$ cat config.mk
export PLATFORM = ihp-sg13g2
export DESIGN_NAME = alu_req_sequencer_flat
export DESIGN_NICKNAME = d
export VERILOG_FILES = /design/src/rtl/alu_req_sequencer_if.sv /design/src/rtl/alu_req_sequencer.sv /design/src/flat_wrapper.sv
export SDC_FILE = /design/constraint.sdc
export NUM_CORES = 1
export LEC_CHECK = 0
export ABC_CLOCK_PERIOD_IN_PS = 3200
export BUFFER_PORTS_ARGS = -buffer_cell sg13g2_buf_2
export CAP_MARGIN = 0
export CORE_MARGIN = 20
export CORE_UTILIZATION = 50
export CTS_BUF_LIST = sg13g2_buf_8
export CTS_CLUSTER_SIZE = 5
export DETAILED_ROUTE_END_ITERATION = 8
export GPL_TIMING_DRIVEN = 0
export PLACE_DENSITY = 0.74
export SLEW_MARGIN = 20
export SYNTH_ARGS = -nofsm -noshare
export SYNTH_HDL_FRONTEND = slang
export SYNTH_SLANG_ARGS = --single-unit
export TNS_END_PERCENT = 1
$ cat constraint.sdc
create_clock -name clk -period 3.2 [get_ports clk]
set_input_delay 0.64 -clock clk [delete_from_list [all_inputs] [get_ports clk]]
set_output_delay 0.64 -clock clk [all_outputs]
set_load 0.02 [all_outputs]
$ cat src/rtl/alu_req_sequencer_if.sv
// alu_req_sequencer_if: request and response handshake bundle for alu_req_sequencer.
interface alu_req_sequencer_if #(parameter int TAG_W = 4);
    logic             req_valid;
    logic             req_ready;
    logic [7:0]       req_a;
    logic [7:0]       req_b;
    logic [2:0]       req_op;
    logic             req_cin;
    logic [TAG_W-1:0] req_tag;
    logic             rsp_valid;
    logic             rsp_ready;
    logic [15:0]      rsp_result;
    logic             rsp_cout;
    logic             rsp_zflag;
    logic             rsp_err;
    logic [TAG_W-1:0] rsp_tag;
    modport master (
        output req_valid, req_a, req_b, req_op, req_cin, req_tag, rsp_ready,
        input  req_ready, rsp_valid, rsp_result, rsp_cout, rsp_zflag, rsp_err, rsp_tag
    );
    modport slave (
        input  req_valid, req_a, req_b, req_op, req_cin, req_tag, rsp_ready,
        output req_ready, rsp_valid, rsp_result, rsp_cout, rsp_zflag, rsp_err, rsp_tag
    );
endinterface

$ cat src/rtl/alu_req_sequencer.sv
// alu_req_sequencer: issues requests to an external registered ALU, tracks them through a
// two-stage in-flight pipeline and returns results in order via a credit-limited response buffer.
module alu_req_sequencer #(
    parameter int DEPTH = 4,
    parameter int TAG_W = 4
) (
    input  logic                 clk,
    input  logic                 rst_n,
    alu_req_sequencer_if.slave   bus,
    output logic [7:0]           alu_a,
    output logic [7:0]           alu_b,
    output logic [2:0]           alu_op,
    output logic                 alu_cin,
    input  logic [15:0]          alu_result,
    input  logic                 alu_cout,
    input  logic                 alu_zflag
);
    localparam int PW = $clog2(DEPTH);
    typedef struct packed {
        logic [15:0]      result;
        logic             cout;
        logic             zflag;
        logic             err;
        logic [TAG_W-1:0] tag;
    } entry_t;
    entry_t           mem [DEPTH];
    logic [PW-1:0]    wr_ptr;
    logic [PW-1:0]    rd_ptr;
    logic [PW:0]      count;
    logic             s1_v;
    logic             s2_v;
    logic             s1_err;
    logic             s2_err;
    logic [TAG_W-1:0] s1_tag;
    logic [TAG_W-1:0] s2_tag;
    logic [PW+1:0]    used;
    logic             issue;
    logic             pop;
    logic             err_in;
    // Credits cover both buffered and in-flight ops, so a capture always finds a free slot.
    assign used          = {1'b0, count} + (PW+2)'(s1_v) + (PW+2)'(s2_v);
    assign bus.req_ready = used < (PW+2)'(DEPTH);
    assign issue         = bus.req_valid && bus.req_ready;
    assign pop           = bus.rsp_valid && bus.rsp_ready;
    assign err_in        = (bus.req_op == 3'b011 && bus.req_b == 8'd0) || bus.req_op[2:1] == 2'b11;
    assign bus.rsp_valid  = count != '0;
    assign bus.rsp_result = mem[rd_ptr].result;
    assign bus.rsp_cout   = mem[rd_ptr].cout;
    assign bus.rsp_zflag  = mem[rd_ptr].zflag;
    assign bus.rsp_err    = mem[rd_ptr].err;
    assign bus.rsp_tag    = mem[rd_ptr].tag;
    // Buffer entries are cleared on reset so the head reads as zero until the first capture.
    always_ff @(posedge clk or negedge rst_n) begin
        if (!rst_n) begin
            alu_a   <= '0;
            alu_b   <= '0;
            alu_op  <= '0;
            alu_cin <= 1'b0;
            s1_v    <= 1'b0;
            s2_v    <= 1'b0;
            s1_err  <= 1'b0;
            s2_err  <= 1'b0;
            s1_tag  <= '0;
            s2_tag  <= '0;
            wr_ptr  <= '0;
            rd_ptr  <= '0;
            count   <= '0;
            for (int i = 0; i < DEPTH; i++) mem[i] <= '0;
        end else begin
            if (issue) begin
                alu_a   <= bus.req_a;
                alu_b   <= bus.req_b;
                alu_op  <= bus.req_op;
                alu_cin <= bus.req_cin;
            end
            s1_v   <= issue;
            s1_err <= err_in;
            s1_tag <= bus.req_tag;
            s2_v   <= s1_v;
            s2_err <= s1_err;
            s2_tag <= s1_tag;
            if (s2_v) begin
                mem[wr_ptr] <= {alu_result, alu_cout, alu_zflag, s2_err, s2_tag};
                wr_ptr      <= wr_ptr + 1'b1;
            end
            if (pop) rd_ptr <= rd_ptr + 1'b1;
            count <= count + (PW+1)'(s2_v) - (PW+1)'(pop);
        end
    end
endmodule

$ cat src/flat_wrapper.sv
// flat-port wrapper written by rule: the top's interface ports become plain ports
module alu_req_sequencer_flat 
#(
    parameter int DEPTH = 4,
    parameter int TAG_W = 4
)
  (clk, rst_n, alu_a, alu_b, alu_op, alu_cin, alu_result, alu_cout, alu_zflag, bus_req_valid, bus_req_a, bus_req_b, bus_req_op, bus_req_cin, bus_req_tag, bus_rsp_ready, bus_req_ready, bus_rsp_valid, bus_rsp_result, bus_rsp_cout, bus_rsp_zflag, bus_rsp_err, bus_rsp_tag);
  alu_req_sequencer_if #(.TAG_W(TAG_W)) bus_i ();
  input  logic clk;
  input  logic rst_n;
  output logic [7:0] alu_a;
  output logic [7:0] alu_b;
  output logic [2:0] alu_op;
  output logic alu_cin;
  input  logic [15:0] alu_result;
  input  logic alu_cout;
  input  logic alu_zflag;
  input wire logic [$bits(bus_i.req_valid)-1:0] bus_req_valid;
  input wire logic [$bits(bus_i.req_a)-1:0] bus_req_a;
  input wire logic [$bits(bus_i.req_b)-1:0] bus_req_b;
  input wire logic [$bits(bus_i.req_op)-1:0] bus_req_op;
  input wire logic [$bits(bus_i.req_cin)-1:0] bus_req_cin;
  input wire logic [$bits(bus_i.req_tag)-1:0] bus_req_tag;
  input wire logic [$bits(bus_i.rsp_ready)-1:0] bus_rsp_ready;
  output wire logic [$bits(bus_i.req_ready)-1:0] bus_req_ready;
  output wire logic [$bits(bus_i.rsp_valid)-1:0] bus_rsp_valid;
  output wire logic [$bits(bus_i.rsp_result)-1:0] bus_rsp_result;
  output wire logic [$bits(bus_i.rsp_cout)-1:0] bus_rsp_cout;
  output wire logic [$bits(bus_i.rsp_zflag)-1:0] bus_rsp_zflag;
  output wire logic [$bits(bus_i.rsp_err)-1:0] bus_rsp_err;
  output wire logic [$bits(bus_i.rsp_tag)-1:0] bus_rsp_tag;
  assign bus_i.req_valid = bus_req_valid;
  assign bus_i.req_a = bus_req_a;
  assign bus_i.req_b = bus_req_b;
  assign bus_i.req_op = bus_req_op;
  assign bus_i.req_cin = bus_req_cin;
  assign bus_i.req_tag = bus_req_tag;
  assign bus_i.rsp_ready = bus_rsp_ready;
  assign bus_req_ready = bus_i.req_ready;
  assign bus_rsp_valid = bus_i.rsp_valid;
  assign bus_rsp_result = bus_i.rsp_result;
  assign bus_rsp_cout = bus_i.rsp_cout;
  assign bus_rsp_zflag = bus_i.rsp_zflag;
  assign bus_rsp_err = bus_i.rsp_err;
  assign bus_rsp_tag = bus_i.rsp_tag;
  alu_req_sequencer #(.DEPTH(DEPTH), .TAG_W(TAG_W)) u_core (.clk(clk), .rst_n(rst_n), .bus(bus_i), .alu_a(alu_a), .alu_b(alu_b), .alu_op(alu_op), .alu_cin(alu_cin), .alu_result(alu_result), .alu_cout(alu_cout), .alu_zflag(alu_zflag));
endmodule
$ cat ihp-sg13g2_excerpts/config.mk
# From ihp-sg13g2/config.mk (excerpt)
# The design's config.mk overrides what is set with ?=.
export DONT_USE_CELLS += \
sg13g2_lgcp_1 \
sg13g2_sighold \
sg13g2_slgcp_1 \
sg13g2_dfrbp_2
export MIN_ROUTING_LAYER    ?= Metal2
export MAX_ROUTING_LAYER    ?= Metal5
$ cat ihp-sg13g2_excerpts/tech.lef
# From ihp-sg13g2/lef/sg13g2_tech.lef (excerpt)
LAYER Metal2
  TYPE ROUTING ;
  DIRECTION VERTICAL ;
  PITCH 0.48 ;
  WIDTH 0.20 ;
END Metal2
LAYER Metal3
  TYPE ROUTING ;
  DIRECTION HORIZONTAL ;
  PITCH 0.42 ;
  WIDTH 0.20 ;
END Metal3
LAYER Metal4
  TYPE ROUTING ;
  DIRECTION VERTICAL ;
  PITCH 0.48 ;
  WIDTH 0.20 ;
END Metal4
LAYER Metal5
  TYPE ROUTING ;
  DIRECTION HORIZONTAL ;
  PITCH 0.42 ;
  WIDTH 0.20 ;
END Metal5
# From ihp-sg13g2/lef/sg13g2_stdcell.lef (excerpt)
SITE CoreSite
  CLASS CORE ;
  SIZE 0.48 BY 3.78 ;
END CoreSite
$ cat ihp-sg13g2_excerpts/setRC.tcl
# From ihp-sg13g2/setRC.tcl (excerpt)
# Resistance in kohm and capacitance in pF, per um of wire. Final timing uses extracted values instead.
set_layer_rc -layer Metal2 -resistance 2.53519E-03 -capacitance 1.69121E-04
set_layer_rc -layer Metal3 -resistance 1.54329E-03 -capacitance 1.82832E-04
set_layer_rc -layer Metal4 -resistance 6.31424E-04 -capacitance 1.66454E-04
set_layer_rc -layer Metal5 -resistance 6.84051E-04 -capacitance 8.57431E-05
set_wire_rc -signal -resistance 2.07259E-03 -capacitance 1.73072E-04
set_wire_rc -clock -resistance 2.48603E-03 -capacitance 1.44812E-04
$ cat ihp-sg13g2_excerpts/cells.lib
/* Excerpt of the cell library that the flow read, with its values unchanged. Cells: for some kinds
   of gate, the type with the most instances after synthesis of run 1. Some cells of the worst setup
   path after synthesis of run 1 are included. Delay tables are given for some arcs of that path. Of
   an arc's conditions, only those that set its delay on the path are kept. Further tables are
   examples, with their first few index points only. Other cells, attributes and tables are omitted.
   */
/* ihp-sg13g2/lib/sg13g2_stdcell_typ_1p20V_25C.lib */
library (sg13g2_stdcell_typ_1p20V_25C) {
  delay_model : table_lookup;
  capacitive_load_unit (1,pf);
  leakage_power_unit : "1pW";
  time_unit : "1ns";
  voltage_unit : "1V";
  input_threshold_pct_fall : 50;
  input_threshold_pct_rise : 50;
  nom_temperature : 25;
  nom_voltage : 1.2;
  output_threshold_pct_fall : 50;
  output_threshold_pct_rise : 50;
  slew_lower_threshold_pct_fall : 20;
  slew_lower_threshold_pct_rise : 20;
  slew_upper_threshold_pct_fall : 80;
  slew_upper_threshold_pct_rise : 80;
  operating_conditions (sg13g2_stdcell_typ_1p20V_25C) {
    process : 1;
    temperature : 25;
    voltage : 1.2;
  }
  power_lut_template (POWER_7x7ds1) {
    variable_1 : input_transition_time;
    variable_2 : total_output_net_capacitance;
  }
  lu_table_template (TIMING_DELAY_7x7ds1) {
    variable_1 : input_net_transition;
    variable_2 : total_output_net_capacitance;
  }
  power_lut_template (passive_POWER_7x1ds1) {
    variable_1 : input_transition_time;
  }
  cell (sg13g2_buf_4) {
    area : 14.5152;
    cell_leakage_power : 337.354;
    pin (X) {
      direction : "output";
      function : "A";
      timing () {
        related_pin : "A";
        timing_sense : positive_unate;
        timing_type : combinational;
        cell_rise (TIMING_DELAY_7x7ds1) {
          index_1 ("0.0186, 0.0966, 0.174, 0.3294, 0.6408, 1.263, 2.5074");
          index_2 ("0.001, 0.0936, 0.156, 0.2592, 0.432, 0.72, 1.2");
          values ( \
            "0.0708627, 0.146472, 0.190494, 0.262318, 0.382614, 0.582578, 0.915767", \
            "0.112562, 0.189354, 0.233147, 0.305124, 0.425221, 0.625319, 0.958699", \
            "0.142069, 0.221334, 0.264958, 0.336668, 0.456993, 0.657009, 0.989728", \
            "0.186016, 0.270647, 0.313167, 0.384914, 0.504516, 0.704125, 1.03711", \
            "0.250398, 0.343617, 0.387176, 0.458528, 0.576566, 0.774763, 1.10751", \
            "0.343592, 0.452729, 0.497676, 0.567669, 0.685707, 0.882699, 1.21466", \
            "0.476174, 0.609273, 0.659483, 0.731131, 0.84833, 1.04444, 1.3752" \
          );
        }
      }
    }
    pin (A) {
      direction : "input";
      capacitance : 0.00370215;
    }
  }
  cell (sg13g2_dfrbpq_1) {
    area : 48.9888;
    cell_leakage_power : 510.516;
    pin (Q) {
      direction : "output";
      function : "IQ";
      timing () {
        related_pin : "CLK";
        timing_sense : non_unate;
        timing_type : rising_edge;
        cell_rise (TIMING_DELAY_7x7ds1) {
          index_1 ("0.0186, 0.0966, 0.174, 0.3294, 0.6408, 1.263, 2.5074");
          index_2 ("0.001, 0.0234, 0.039, 0.0648, 0.108, 0.18, 0.3");
          values ( \
            "0.156312, 0.221556, 0.264872, 0.336742, 0.456284, 0.655461, 0.98727", \
            "0.193883, 0.259702, 0.303134, 0.374646, 0.494267, 0.693571, 1.02603", \
            "0.219552, 0.28525, 0.328671, 0.400172, 0.519756, 0.718981, 1.05283", \
            "0.258003, 0.323679, 0.367198, 0.438686, 0.558207, 0.75734, 1.0894", \
            "0.313349, 0.378983, 0.422406, 0.494019, 0.613563, 0.812697, 1.14462", \
            "0.389671, 0.455303, 0.498808, 0.570266, 0.689911, 0.889149, 1.22102", \
            "0.492522, 0.55849, 0.601935, 0.673454, 0.793027, 0.992345, 1.32417" \
          );
        }
      }
    }
    pin (CLK) {
      direction : "input";
      capacitance : 0.00276968;
      internal_power () {
        rise_power (passive_POWER_7x1ds1) {
          index_1 ("0.0186, 0.0966, 0.174");
          values ( \
            "0.0110468, 0.0106605, 0.0106869" \
          );
        }
      }
    }
    pin (D) {
      direction : "input";
      capacitance : 0.00141962;
    }
    pin (RESET_B) {
      direction : "input";
      capacitance : 0.00508666;
    }
    ff (IQ,IQN) {
      clear : "RESET_B'";
      clocked_on : "CLK";
      next_state : "D";
    }
  }
  cell (sg13g2_mux2_1) {
    area : 18.144;
    cell_leakage_power : 246.339;
    pin (X) {
      direction : "output";
      function : "(!S*A0)+(S*A1)";
      internal_power () {
        related_pin : "S";
        rise_power (POWER_7x7ds1) {
          index_1 ("0.0186, 0.0966, 0.174");
          index_2 ("0.001, 0.0234, 0.039");
          values ( \
            "0.00907677, 0.00945737, 0.00948487", \
            "0.00898543, 0.00934673, 0.00940513", \
            "0.00895423, 0.00924473, 0.00930633" \
          );
        }
      }
    }
    pin (A0) {
      direction : "input";
      capacitance : 0.00278055;
    }
    pin (A1) {
      direction : "input";
      capacitance : 0.00288461;
    }
    pin (S) {
      direction : "input";
      capacitance : 0.00505031;
    }
  }
  cell (sg13g2_mux4_1) {
    area : 38.1024;
    pin (X) {
      direction : "output";
      function : "(A0*(!S0*!S1))+(A1*(S0*!S1))+(A2*(!S0*S1))+(A3*(S0*S1))";
      timing () {
        related_pin : "S0";
        timing_sense : negative_unate;
        timing_type : combinational;
        when : "(A2 * !A3 * S1)";
        cell_fall (TIMING_DELAY_7x7ds1) {
          index_1 ("0.0186, 0.0966, 0.174, 0.3294, 0.6408, 1.263, 2.5074");
          index_2 ("0.001, 0.0234, 0.039, 0.0648, 0.108, 0.18, 0.3");
          values ( \
            "0.194835, 0.275779, 0.316005, 0.376246, 0.473544, 0.633285, 0.898353", \
            "0.234428, 0.315231, 0.355565, 0.416041, 0.513167, 0.672991, 0.938279", \
            "0.259685, 0.3404, 0.380296, 0.440952, 0.538142, 0.697789, 0.963171", \
            "0.296848, 0.377372, 0.417106, 0.477745, 0.574825, 0.734406, 0.999884", \
            "0.352369, 0.433161, 0.472763, 0.533236, 0.630368, 0.789764, 1.05485", \
            "0.432988, 0.514317, 0.554269, 0.61458, 0.711835, 0.871289, 1.13639", \
            "0.545097, 0.628162, 0.66899, 0.729649, 0.827378, 0.987331, 1.25271" \
          );
        }
      }
    }
    pin (A0) {
      direction : "input";
      capacitance : 0.0027824;
    }
    pin (A1) {
      direction : "input";
      capacitance : 0.00275974;
    }
    pin (A2) {
      direction : "input";
      capacitance : 0.00278105;
    }
    pin (A3) {
      direction : "input";
      capacitance : 0.00284281;
    }
    pin (S0) {
      direction : "input";
      capacitance : 0.00824878;
    }
    pin (S1) {
      direction : "input";
      capacitance : 0.00501805;
    }
  }
}
## After elaboration in Yosys (flattened, before gate mapping)

Index checks and enable logic that the tools add are counted.
Widths: inputs -> output; s select.

| operators by class | value |
|---|---|
| add/subtract/negate cells | 6 |
| $lt $le $gt $ge | 4 |
| eq/ne operators | 2 |
| mux-type cells | 6 |
| bitwise logic cells | 2 |
| reduce and logical (&&, ||, !) cells | 7 |

Operators by type and width:

| kind | count |
|---|---|
| $bwmux 92 | 1 |
| $mux 23 | 3 |
| $bmux 23 s2 | 1 |
| $demux 23 s2 | 1 |
| $logic_not 8->1 | 1 |
| $ge 3x3->1 const B | 2 |
| $not 2->3 | 2 |
| $add 2x1->2 const B | 2 |
| $add 3x1->4 | 1 |
| $add 4x1->4 | 1 |
| $logic_and 1x1->1 | 4 |
| $lt 4x3->1 const B | 1 |
| $add 3x1->3 | 1 |
| $eq 3x2->1 const B | 1 |
| $lt 3x1->1 const B | 1 |
| $reduce_bool 3->1 | 1 |
| $sub 3x1->3 | 1 |
| $eq 2x2->1 const B | 1 |
| $logic_or 1x1->1 | 1 |

| storage, ports and cells | value |
|---|---|
| bits in registers | 131 |
| input port bits | 46 |
| output and inout bits | 45 |
| word-level logic and storage cells | 60 |

## Logic depth before layout (Yosys ltp)

Gate-level depths: netlist of run 1.

| depth | value |
|---|---|
| depth after elaboration | 6 |
| depth in mapped cells | 6 |
| depth with buffers taken out | 3 |

## Worst setup path before layout of run 1

OpenSTA, ideal clock, no wires.

| timing path | value |
|---|---|
| kind | register to output |
| from | register u_core.rd_ptr[0] |
| to | output port bus_rsp_cout |
| arrival | 0.835 ns |
| required time | 2.560 ns |
| slack | 1.725 ns |
| stages on the path, launching flop included | 4 |
| buffers on the path | 2 |
| cell sequence | dfrbpq_1 buf_4 buf_2 mux4_1 |

| between the ends | value |
|---|---|
| longest elaborated chain between the ends | 4 |

Ends and longest elaborated chain:

| element | RTL line | RTL |
|---|---|---|
| start: declaration | alu_req_sequencer.sv:28 | `logic [PW-1:0] rd_ptr;` |
| start signal: assignment | alu_req_sequencer.sv:86 | `if (pop) rd_ptr <= rd_ptr + 1'b1;` |
| $not 2->3 (not written as such) | alu_req_sequencer.sv:48 | `assign bus.rsp_cout = mem[rd_ptr].cout;` |
| $bmux 23 s2 | alu_req_sequencer.sv:48 |  |
| $mux 23 (2 in series) | n/a |  |
| end: declaration | flat_wrapper.sv:28 | `output wire logic [$bits(bus_i.rsp_cout)-1:0] bus_rsp_cout;` |

Every way passes these cells. The select of a mux whose other input is x is not followed.

## Final worst setup path of run 1

Same ends and word-level chain as after synthesis.

## The excerpt's cells in the synthesized netlist of run 1

Instances and area:

| cell | count | total area (um2) |
|---|---|---|
| dfrbpq_1 | 131 | 6417.5 |
| mux2_1 | 112 | 2032.1 |
| mux4_1 | 23 | 876.4 |
| buf_4 | 6 | 87.1 |
| other types (26) | 58 | 771.1 |
| total | 330 | 10184.2 |

## Cell delays on the worst setup path before layout of run 1

OpenSTA, ideal clock, no wires.

| start of the path | value |
|---|---|
| kind | register to output |
| launch clock arrival | 0.0000 ns |

Arcs:

| cell | timing arc | edge in and out | slew at the input (ns) | fanout | load capacitance (pF) | cell delay (ns) | output arrival (ns) |
|---|---|---|---|---|---|---|---|
| dfrbpq_1 | CLK -> Q | rise -> rise | 0.0000 | 1 | 0.0039 | 0.1557 | 0.1557 |
| buf_4 | A -> X | rise -> rise | 0.0281 | 7 | 0.0545 | 0.1197 | 0.2754 |
| buf_2 | A -> X | rise -> rise | 0.0701 | 10 | 0.0983 | 0.2237 | 0.4990 |
| mux4_1 | S0 -> X | rise -> fall | 0.2082 | 1 | 0.0200 | 0.3363 | 0.8353 |

| at the end point | value |
|---|---|
| arrival | 0.8353 ns |
| required time | 2.5600 ns |
| slack | 1.7247 ns |

==> reports/qor.csv, run 1 <==
metric;value;unit
first-pass GRT wire length;26.68;mm
most frequent cells in the layout;131 x dfrbpq_1, 112 x mux2_1, 96 x buf_2, 54 x buf_8, 43 x buf_1;
outcome;finished with violations;
clock sinks;131;
largest net degree at the start of global routing;17;
Die Y;182.7;um
Metal3 GRT Util;0.1223;
Clock Latency Late Sink;0.29;ns
total track usage;0.07137;
worst vdd ir;5347;uV
ANT cells;0;
slowest stage delay, CP;0.37;ns
WL/cell;34.12;um
Die X;182.7;um
post-CTS sizing;0;
TAP cells;0;
Die ar.;33390;um^2
simple-gate share of the synthesized area;0.02067;
initial antenna violation count;0;
register area share after synthesis;0.6301;
largest family of logic cells by synthesized area;multiplexers;
Final Hold Fails;0;
routed via count;3237;
post-synthesis compound-gate area fraction;0.01015;
failing checks;fanout limit;
Netlist Area Pre-Place;10180;um^2
Num CTS Buffers;49;
Post-Syn Instances;330;
XOR/XNOR Fraction of Synth Area;0.007126;
Arr. time, crit path;1.57;ns
fmax;452.3;MHz
GPL Wtd Cong;0.5661;
Site Rows;37;
Nets;556;
# DRC;0;
Ys Warns;1;
Worst Path Max Fanout;8;
clock edge transition at the registers on the reported setup and hold paths;0.02;ns
power per cell area;586.3;nW/um^2
DRT Pass-1 Iters;4;
Metal2 usage;0.1681;
Leak;0.5831;uW
Layout Skew;0.004284;ns
Crit path top cell by count;buf_2;
Worst setup EP type;output pin;
Hold Crit Class;flip-flop to flip-flop;
Req. time, crit path;2.56;ns
H-Tree Depth;5;
critical path buffer and inverter count;4;
number of max-fanout violations in the final report;1;
Final TNS setup;0;ns
CP Cell Sequence;buf_4, buf_2, buf_1, mux4_1, buf_2;
Post-CTS Setup Inserts;0;
flops & latches, synth;131;
vias per std cell;6.335;
Yosys cell types;30;
Worst-Margin Slew;0.4385;ns
share of layout cells above drive strength 1;0.3229;
DP Wirelength;13.08;mm
number of global-route vias before repair;3745;
Slowest cell on crit path;buf_1;
commonest non-fill, non-tap cell in the layout;dfrbpq_1;
CTS tree;built;
Period minus WS final;2.211;ns
crit-path leading delay family;buffers and inverters;
post-route clock period utilization;0.6909;
setup ws final;0.9891;ns
Core ar.;19940;um^2
# port buffers;90;
Initial DRC Count;99;
Tot Pwr;7303;uW
Startpoint Class;flip-flop;
busiest grt layer;Metal2;
RSZ-0062 raised after global routing;no;
pre-CTS setup slack;1.259;ns
setup violators final;0;
Slew headroom;0.8251;
io pins;91;
Mapped Avg Cell Area;30.86;um^2
Max Slew Vio Count;0;
post-synthesis mux area share;0.2875;
Clock Path Buffers;3;
Placement Cell Area;11280;um^2
Post-CTS Hold Buffers;0;
GR Layer Usage Metal4;0;
total grt overflow;0;
final instance area;12460;um^2
Starting Density;0.5108;
Root Buffer;buf_8;
syn_nets;376;
area growth from synthesis to layout;22.31;%
crit path kind;flip-flop to output pin;
WL final;17.44;mm
Final Core Density;0.6247;
Max-cap violations;0;
antenna-violating nets left;0;
## synthesized netlist by cell type (all sizes together)
master / number / area [um^2]
or2: 1 / 9.072
o21ai: 2 / 18.14
nor2: 1 / 10.89
nor2b: 3 / 27.22
mux2: 113 / 2052
a221oi: 4 / 58.06
mux4: 23 / 876.4
nor4: 1 / 10.89
buf: 24 / 424.6
or3: 1 / 14.52
nand4: 1 / 10.89
xnor2: 4 / 58.06
dfrbpq: 131 / 6418
and2: 4 / 38.10
inv: 4 / 27.22
nand3: 2 / 18.14
nor3: 2 / 25.40
nand3b: 1 / 12.70
a21oi: 3 / 27.22
nand2: 2 / 14.52
xor2: 1 / 14.52
nand2b: 2 / 18.14
## layer usage
layer	up-vias	wire length, um
Metal1	1714	-
Metal2	1510	8897
Metal3	13	8442
Metal4	0	95
Metal5	-	0
## worst paths after layout
kind                                   from          endpoint  slack, ns  cells past startpoint
max                        u_core.rd_ptr[0]      bus_rsp_cout       0.99                      5
min                        u_core.s1_tag[2]  u_core.s2_tag[2]       0.19                      0
max reg2reg                     u_core.s2_v    u_core.mem[70]       1.61                      7
min reg2reg                u_core.s1_tag[2]  u_core.s2_tag[2]       0.19                      0
max in group asynchronous             rst_n    u_core.mem[39]       1.79                      5
min in group asynchronous             rst_n  u_core.s2_tag[2]       0.78                      3
## power breakdown
| group | total, uW | internal, uW | switching, uW |
|---|---|---|---|
| registers | 3510 | 3260 | 253 |
| clock network | 1640 | 1120 | 520 |
| logic | 2150 | 1260 | 889 |
| total | 7300 | 5640 | 1660 |
## final cells by class
class	count	area (um^2)
fill	883	7483
sequential	131	6418
multi-input combinational	171	3315
clock buffer	49	1156
timing repair buffer	129	1100
buffer	24	424.6
inverter	4	27.22
clock inverter	3	16.33
## registers in the layout, summed over array words and instances (netlist names)
| name | cells |
|---|---|
| u_core.wr_ptr | 2 |
| u_core.s2_tag | 4 |
| u_core.s1_tag | 4 |
| u_core.s1_v | 1 |
| u_core.rd_ptr | 2 |
| u_core.s2_v | 1 |
| u_core.mem | 92 |
| u_core.alu_a | 8 |
| u_core.count | 3 |
| u_core.alu_cin | 1 |
| u_core.s2_err | 1 |
| u_core.alu_b | 8 |
| u_core.s1_err | 1 |
| u_core.alu_op | 3 |
## logic make-up (layout without fill, tap and decap cells)
family          Yosys count  in the layout
compound gates            9              9
flops                   131            131
mux                     136            136
simple gates             21             21
xor+xnor                  5              5
buf+inv                  28            209
## stage by stage
| stage | hold WS, ns | std cells |
|---|---|---|
| 5_1_grt | 0.1934 | 511 |
| 2_1_floorplan | 0.1836 | 330 |
| 3_3_place_gp | 0.1853 | 420 |
| 4_1_cts | 0.1900 | 511 |
| 3_5_place_dp | 0.1848 | 459 |
| 6_report | 0.1892 | 511 |
Power figures use the tool's default switching activity.
==> inputs of run 2 (changes only) <==
- ABC_CLOCK_PERIOD_IN_PS: 3200 -> 2000
- PLACE_DENSITY: 0.74 -> 0.77
- clock period: 3.2 -> 2 ns (I/O delays scaled with it)
==> run 2 against run 1 <==
Net effect:
- the run still ends with fanout limit unresolved
- cell area about the same
- register-to-register slack worse by 1.2 ns
- clock skew about the same
- sequential share of layout area about the same
- sequential cell count unchanged
- critical path depth unchanged
- clock power up 61%
- largest cell class unchanged
- largest power group unchanged
- highest routed layer unchanged
==> reports/qor.csv, run 2 (synthesis gave the netlist of run 1 again) <==
metric;value;unit;change
Starting Density;0.5108;;unchanged
non-filler cells, final;510;;was 511
Arr. time, crit path;1.44;ns;was 1.57 ns
antenna-violating nets left;0;;unchanged
WL/cell;34.60;um;was 34.12 um
Inst Count DP;458;;was 459
top flop regs;u_core.mem (92), u_core.alu_a (8), u_core.alu_b (8);;unchanged
Core ar.;19940;um^2;unchanged
Post-CTS Hold Buffers;0;;unchanged
WL final;17.65;mm;was 17.44 mm
Hold EP;u_core.s2_tag[0];;was u_core.s2_tag[2]
total grt overflow;0;;unchanged
final instance area;12450;um^2;was 12460 um^2
worst vdd ir;10860;uV;was 5347 uV
RSZ-0062 raised after global routing;no;;unchanged
Crit path top cell by count;buf_1;;was buf_2
Req. time, crit path;1.60;ns;was 2.56 ns
Die Y;182.7;um;unchanged
io pins;91;;unchanged
Slew headroom;0.8679;;was 0.8251
Clock Path Buffers;3;;unchanged
most frequent cells in the layout;131 x dfrbpq_1, 112 x mux2_1, 98 x buf_2, 54 x buf_8, 40 x buf_1;;was 131 x dfrbpq_1, 112 x mux2_1, 96 x buf_2, 54 x buf_8, 43 x buf_1
number of global-route vias before repair;3771;;was 3745
power per cell area;941.6;nW/um^2;was 586.3 nW/um^2
Max-cap violations;0;;unchanged
Top reg by flops;u_core.mem;;unchanged
commonest non-fill, non-tap cell in the layout;dfrbpq_1;;unchanged
TAP cells;0;;unchanged
H-Tree Depth;5;;unchanged
number of max-fanout violations in the final report;1;;unchanged
Worst setup EP type;output pin;;unchanged
WHS;0.1889;ns;was 0.1892 ns
slowest stage delay, CP;0.31;ns;was 0.37 ns
Final Hold Fails;0;;unchanged
fmax;543.2;MHz;
total track usage;0.07182;;was 0.07137
Worst R2R Path Depth;7;;unchanged
hold depth;0;;unchanged
outcome;finished with violations;;unchanged
Num CTS Buffers;49;;unchanged
critical path buffer and inverter count;4;;unchanged
CTS tree;built;;unchanged
Metal2 Routed Length;9.012;mm;was 8.897 mm
vias per std cell;6.522;;was 6.335
Clock Latency Late Sink;0.30;ns;was 0.29 ns
clock sinks;131;;unchanged
Layout Skew;0.004311;ns;was 0.004284 ns
failing checks;fanout limit;;unchanged
crit path kind;flip-flop to output pin;;unchanged
Post-CTS Setup Inserts;0;;unchanged
Slowest cell on crit path;buf_1;;unchanged
Hold Crit Class;flip-flop to flip-flop;;unchanged
DRT Pass-1 Iters;4;;unchanged
Reg-to-Reg Start;u_core.s2_v;;unchanged
post-route clock period utilization;0.9205;;
first-pass GRT wire length;26.94;mm;was 26.68 mm
top sig layer;Metal4;;unchanged
share of layout cells above drive strength 1;0.3275;;was 0.3229
Detail Route Metal3 WL;8.606;mm;was 8.442 mm
area growth from synthesis to layout;22.27;%;was 22.31%
# port buffers;90;;unchanged
Initial DRC Count;139;;was 99
number of flip-flops under the largest register name;92;;unchanged
Worst Path Max Fanout;8;;unchanged
Worst-Margin Slew;0.3312;ns;was 0.4385 ns
Period minus WS final;1.841;ns;
GPL Wtd Cong;0.5636;;was 0.5661
clock edge transition at the registers on the reported setup and hold paths;0.02;ns;about the same
DP Wirelength;13.05;mm;was 13.08 mm
Site Rows;37;;unchanged
hold path start;u_core.s1_tag[0];;was u_core.s1_tag[2]
Root Buffer;buf_8;;unchanged
Max Slew Vio Count;0;;unchanged
largest net degree at the start of global routing;17;;unchanged
initial antenna violation count;0;;unchanged
ANT cells;0;;unchanged
routed via count;3326;;was 3237
Final TNS setup;0;ns;unchanged
# DRC;0;;unchanged
Startpoint Class;flip-flop;;unchanged
setup violators final;0;;unchanged
Nets;555;;was 556
Metal4 wire len;26;um;was 95 um
Fill cells;896;;was 883
crit-path leading delay family;buffers and inverters;;unchanged
Placement Cell Area;11280;um^2;about the same
Die ar.;33390;um^2;unchanged
Critical R2R Capture;u_core.mem[83];;was u_core.mem[70]
register-to-register setup slack;0.41;ns;was 1.61 ns
CP Cell Sequence;buf_1, buf_1, buf_1, mux4_1, buf_2;;was buf_4, buf_2, buf_1, mux4_1, buf_2
Leak;0.5815;uW;was 0.5831 uW
Die X;182.7;um;unchanged
[run 2: cell types whose count changed in the layout (fill, tap and decap cells not counted), sizes merged]
| cell | before | now |
|---|---|---|
| buf | 202 | 201 |
[run 2: area by class of cell]
class                      instances  area [um^2]  share of cell area
sequential                       131         6418              0.5154
multi-input combinational        171         3315              0.2662
clock buffer                      49         1156             0.09282
timing repair buffer             128         1096             0.08801
buffer                            24        424.6             0.03410
inverter                           4        27.22            0.002186
clock inverter                     3        16.33            0.001311
[run 2: per-layer routing]
layer | vias up | GRT usage
Metal3 | 10 | 0.1218
Metal2 | 1614 | 0.1708
Metal1 | 1702 | -
Metal5 | - | 0
Metal4 | 0 | 0
[run 2: where the power goes]
group	internal (uW)	total, uW	switching, uW
Clock	1790	2640	849
Combinational	2010	3460	1450
Sequential	5220	5620	403
Total	9020	11700	2700
[run 2: worst register-to-register path: stages, from the launching register on]
cell and delay, ns:
dfrbpq_1 0.20, buf_8 0.09, buf_1 0.19, inv_4 0.06
nor3_2 0.29, buf_8 0.16, buf_1 0.25, mux2_1 0.23
[run 2: how the worst max path moves through the flow]
| stage | start | end | slack, ns | cells after the start |
|---|---|---|---|---|
| after CTS | u_core.rd_ptr[0] | bus_rsp_result[10] | 0.03 | 5 |
| after detailed placement | u_core.rd_ptr[0] | bus_rsp_cout | 0.30 | 5 |
| after global placement | rst_n | u_core.mem[11] | -0.18 | 1 |
| final | u_core.rd_ptr[1] | bus_rsp_result[8] | 0.16 | 5 |
| after floorplan | u_core.rd_ptr[0] | bus_rsp_cout | 0.76 | 3 |
| after global routing | u_core.rd_ptr[1] | bus_rsp_result[8] | 0.08 | 5 |
[run 2: timing repair]
| item | CTS | global route |
|---|---|---|
| setup endpoints to repair | 1 | 6 |
| gates resized for setup | 1 | 1 |
| hold endpoints to repair | 0 | 0 |
[run 2: metrics by stage]
step                utilization  worst slack [ns]  total power (uW)
finish                   0.6245            0.1590             11730
global route             0.6245           0.08097             12180
global placement         0.5517           -0.1781              8980
floorplan                     -            0.7647              8005
CTS                      0.6244           0.02793             11800
detailed placement       0.5656            0.2986              9144
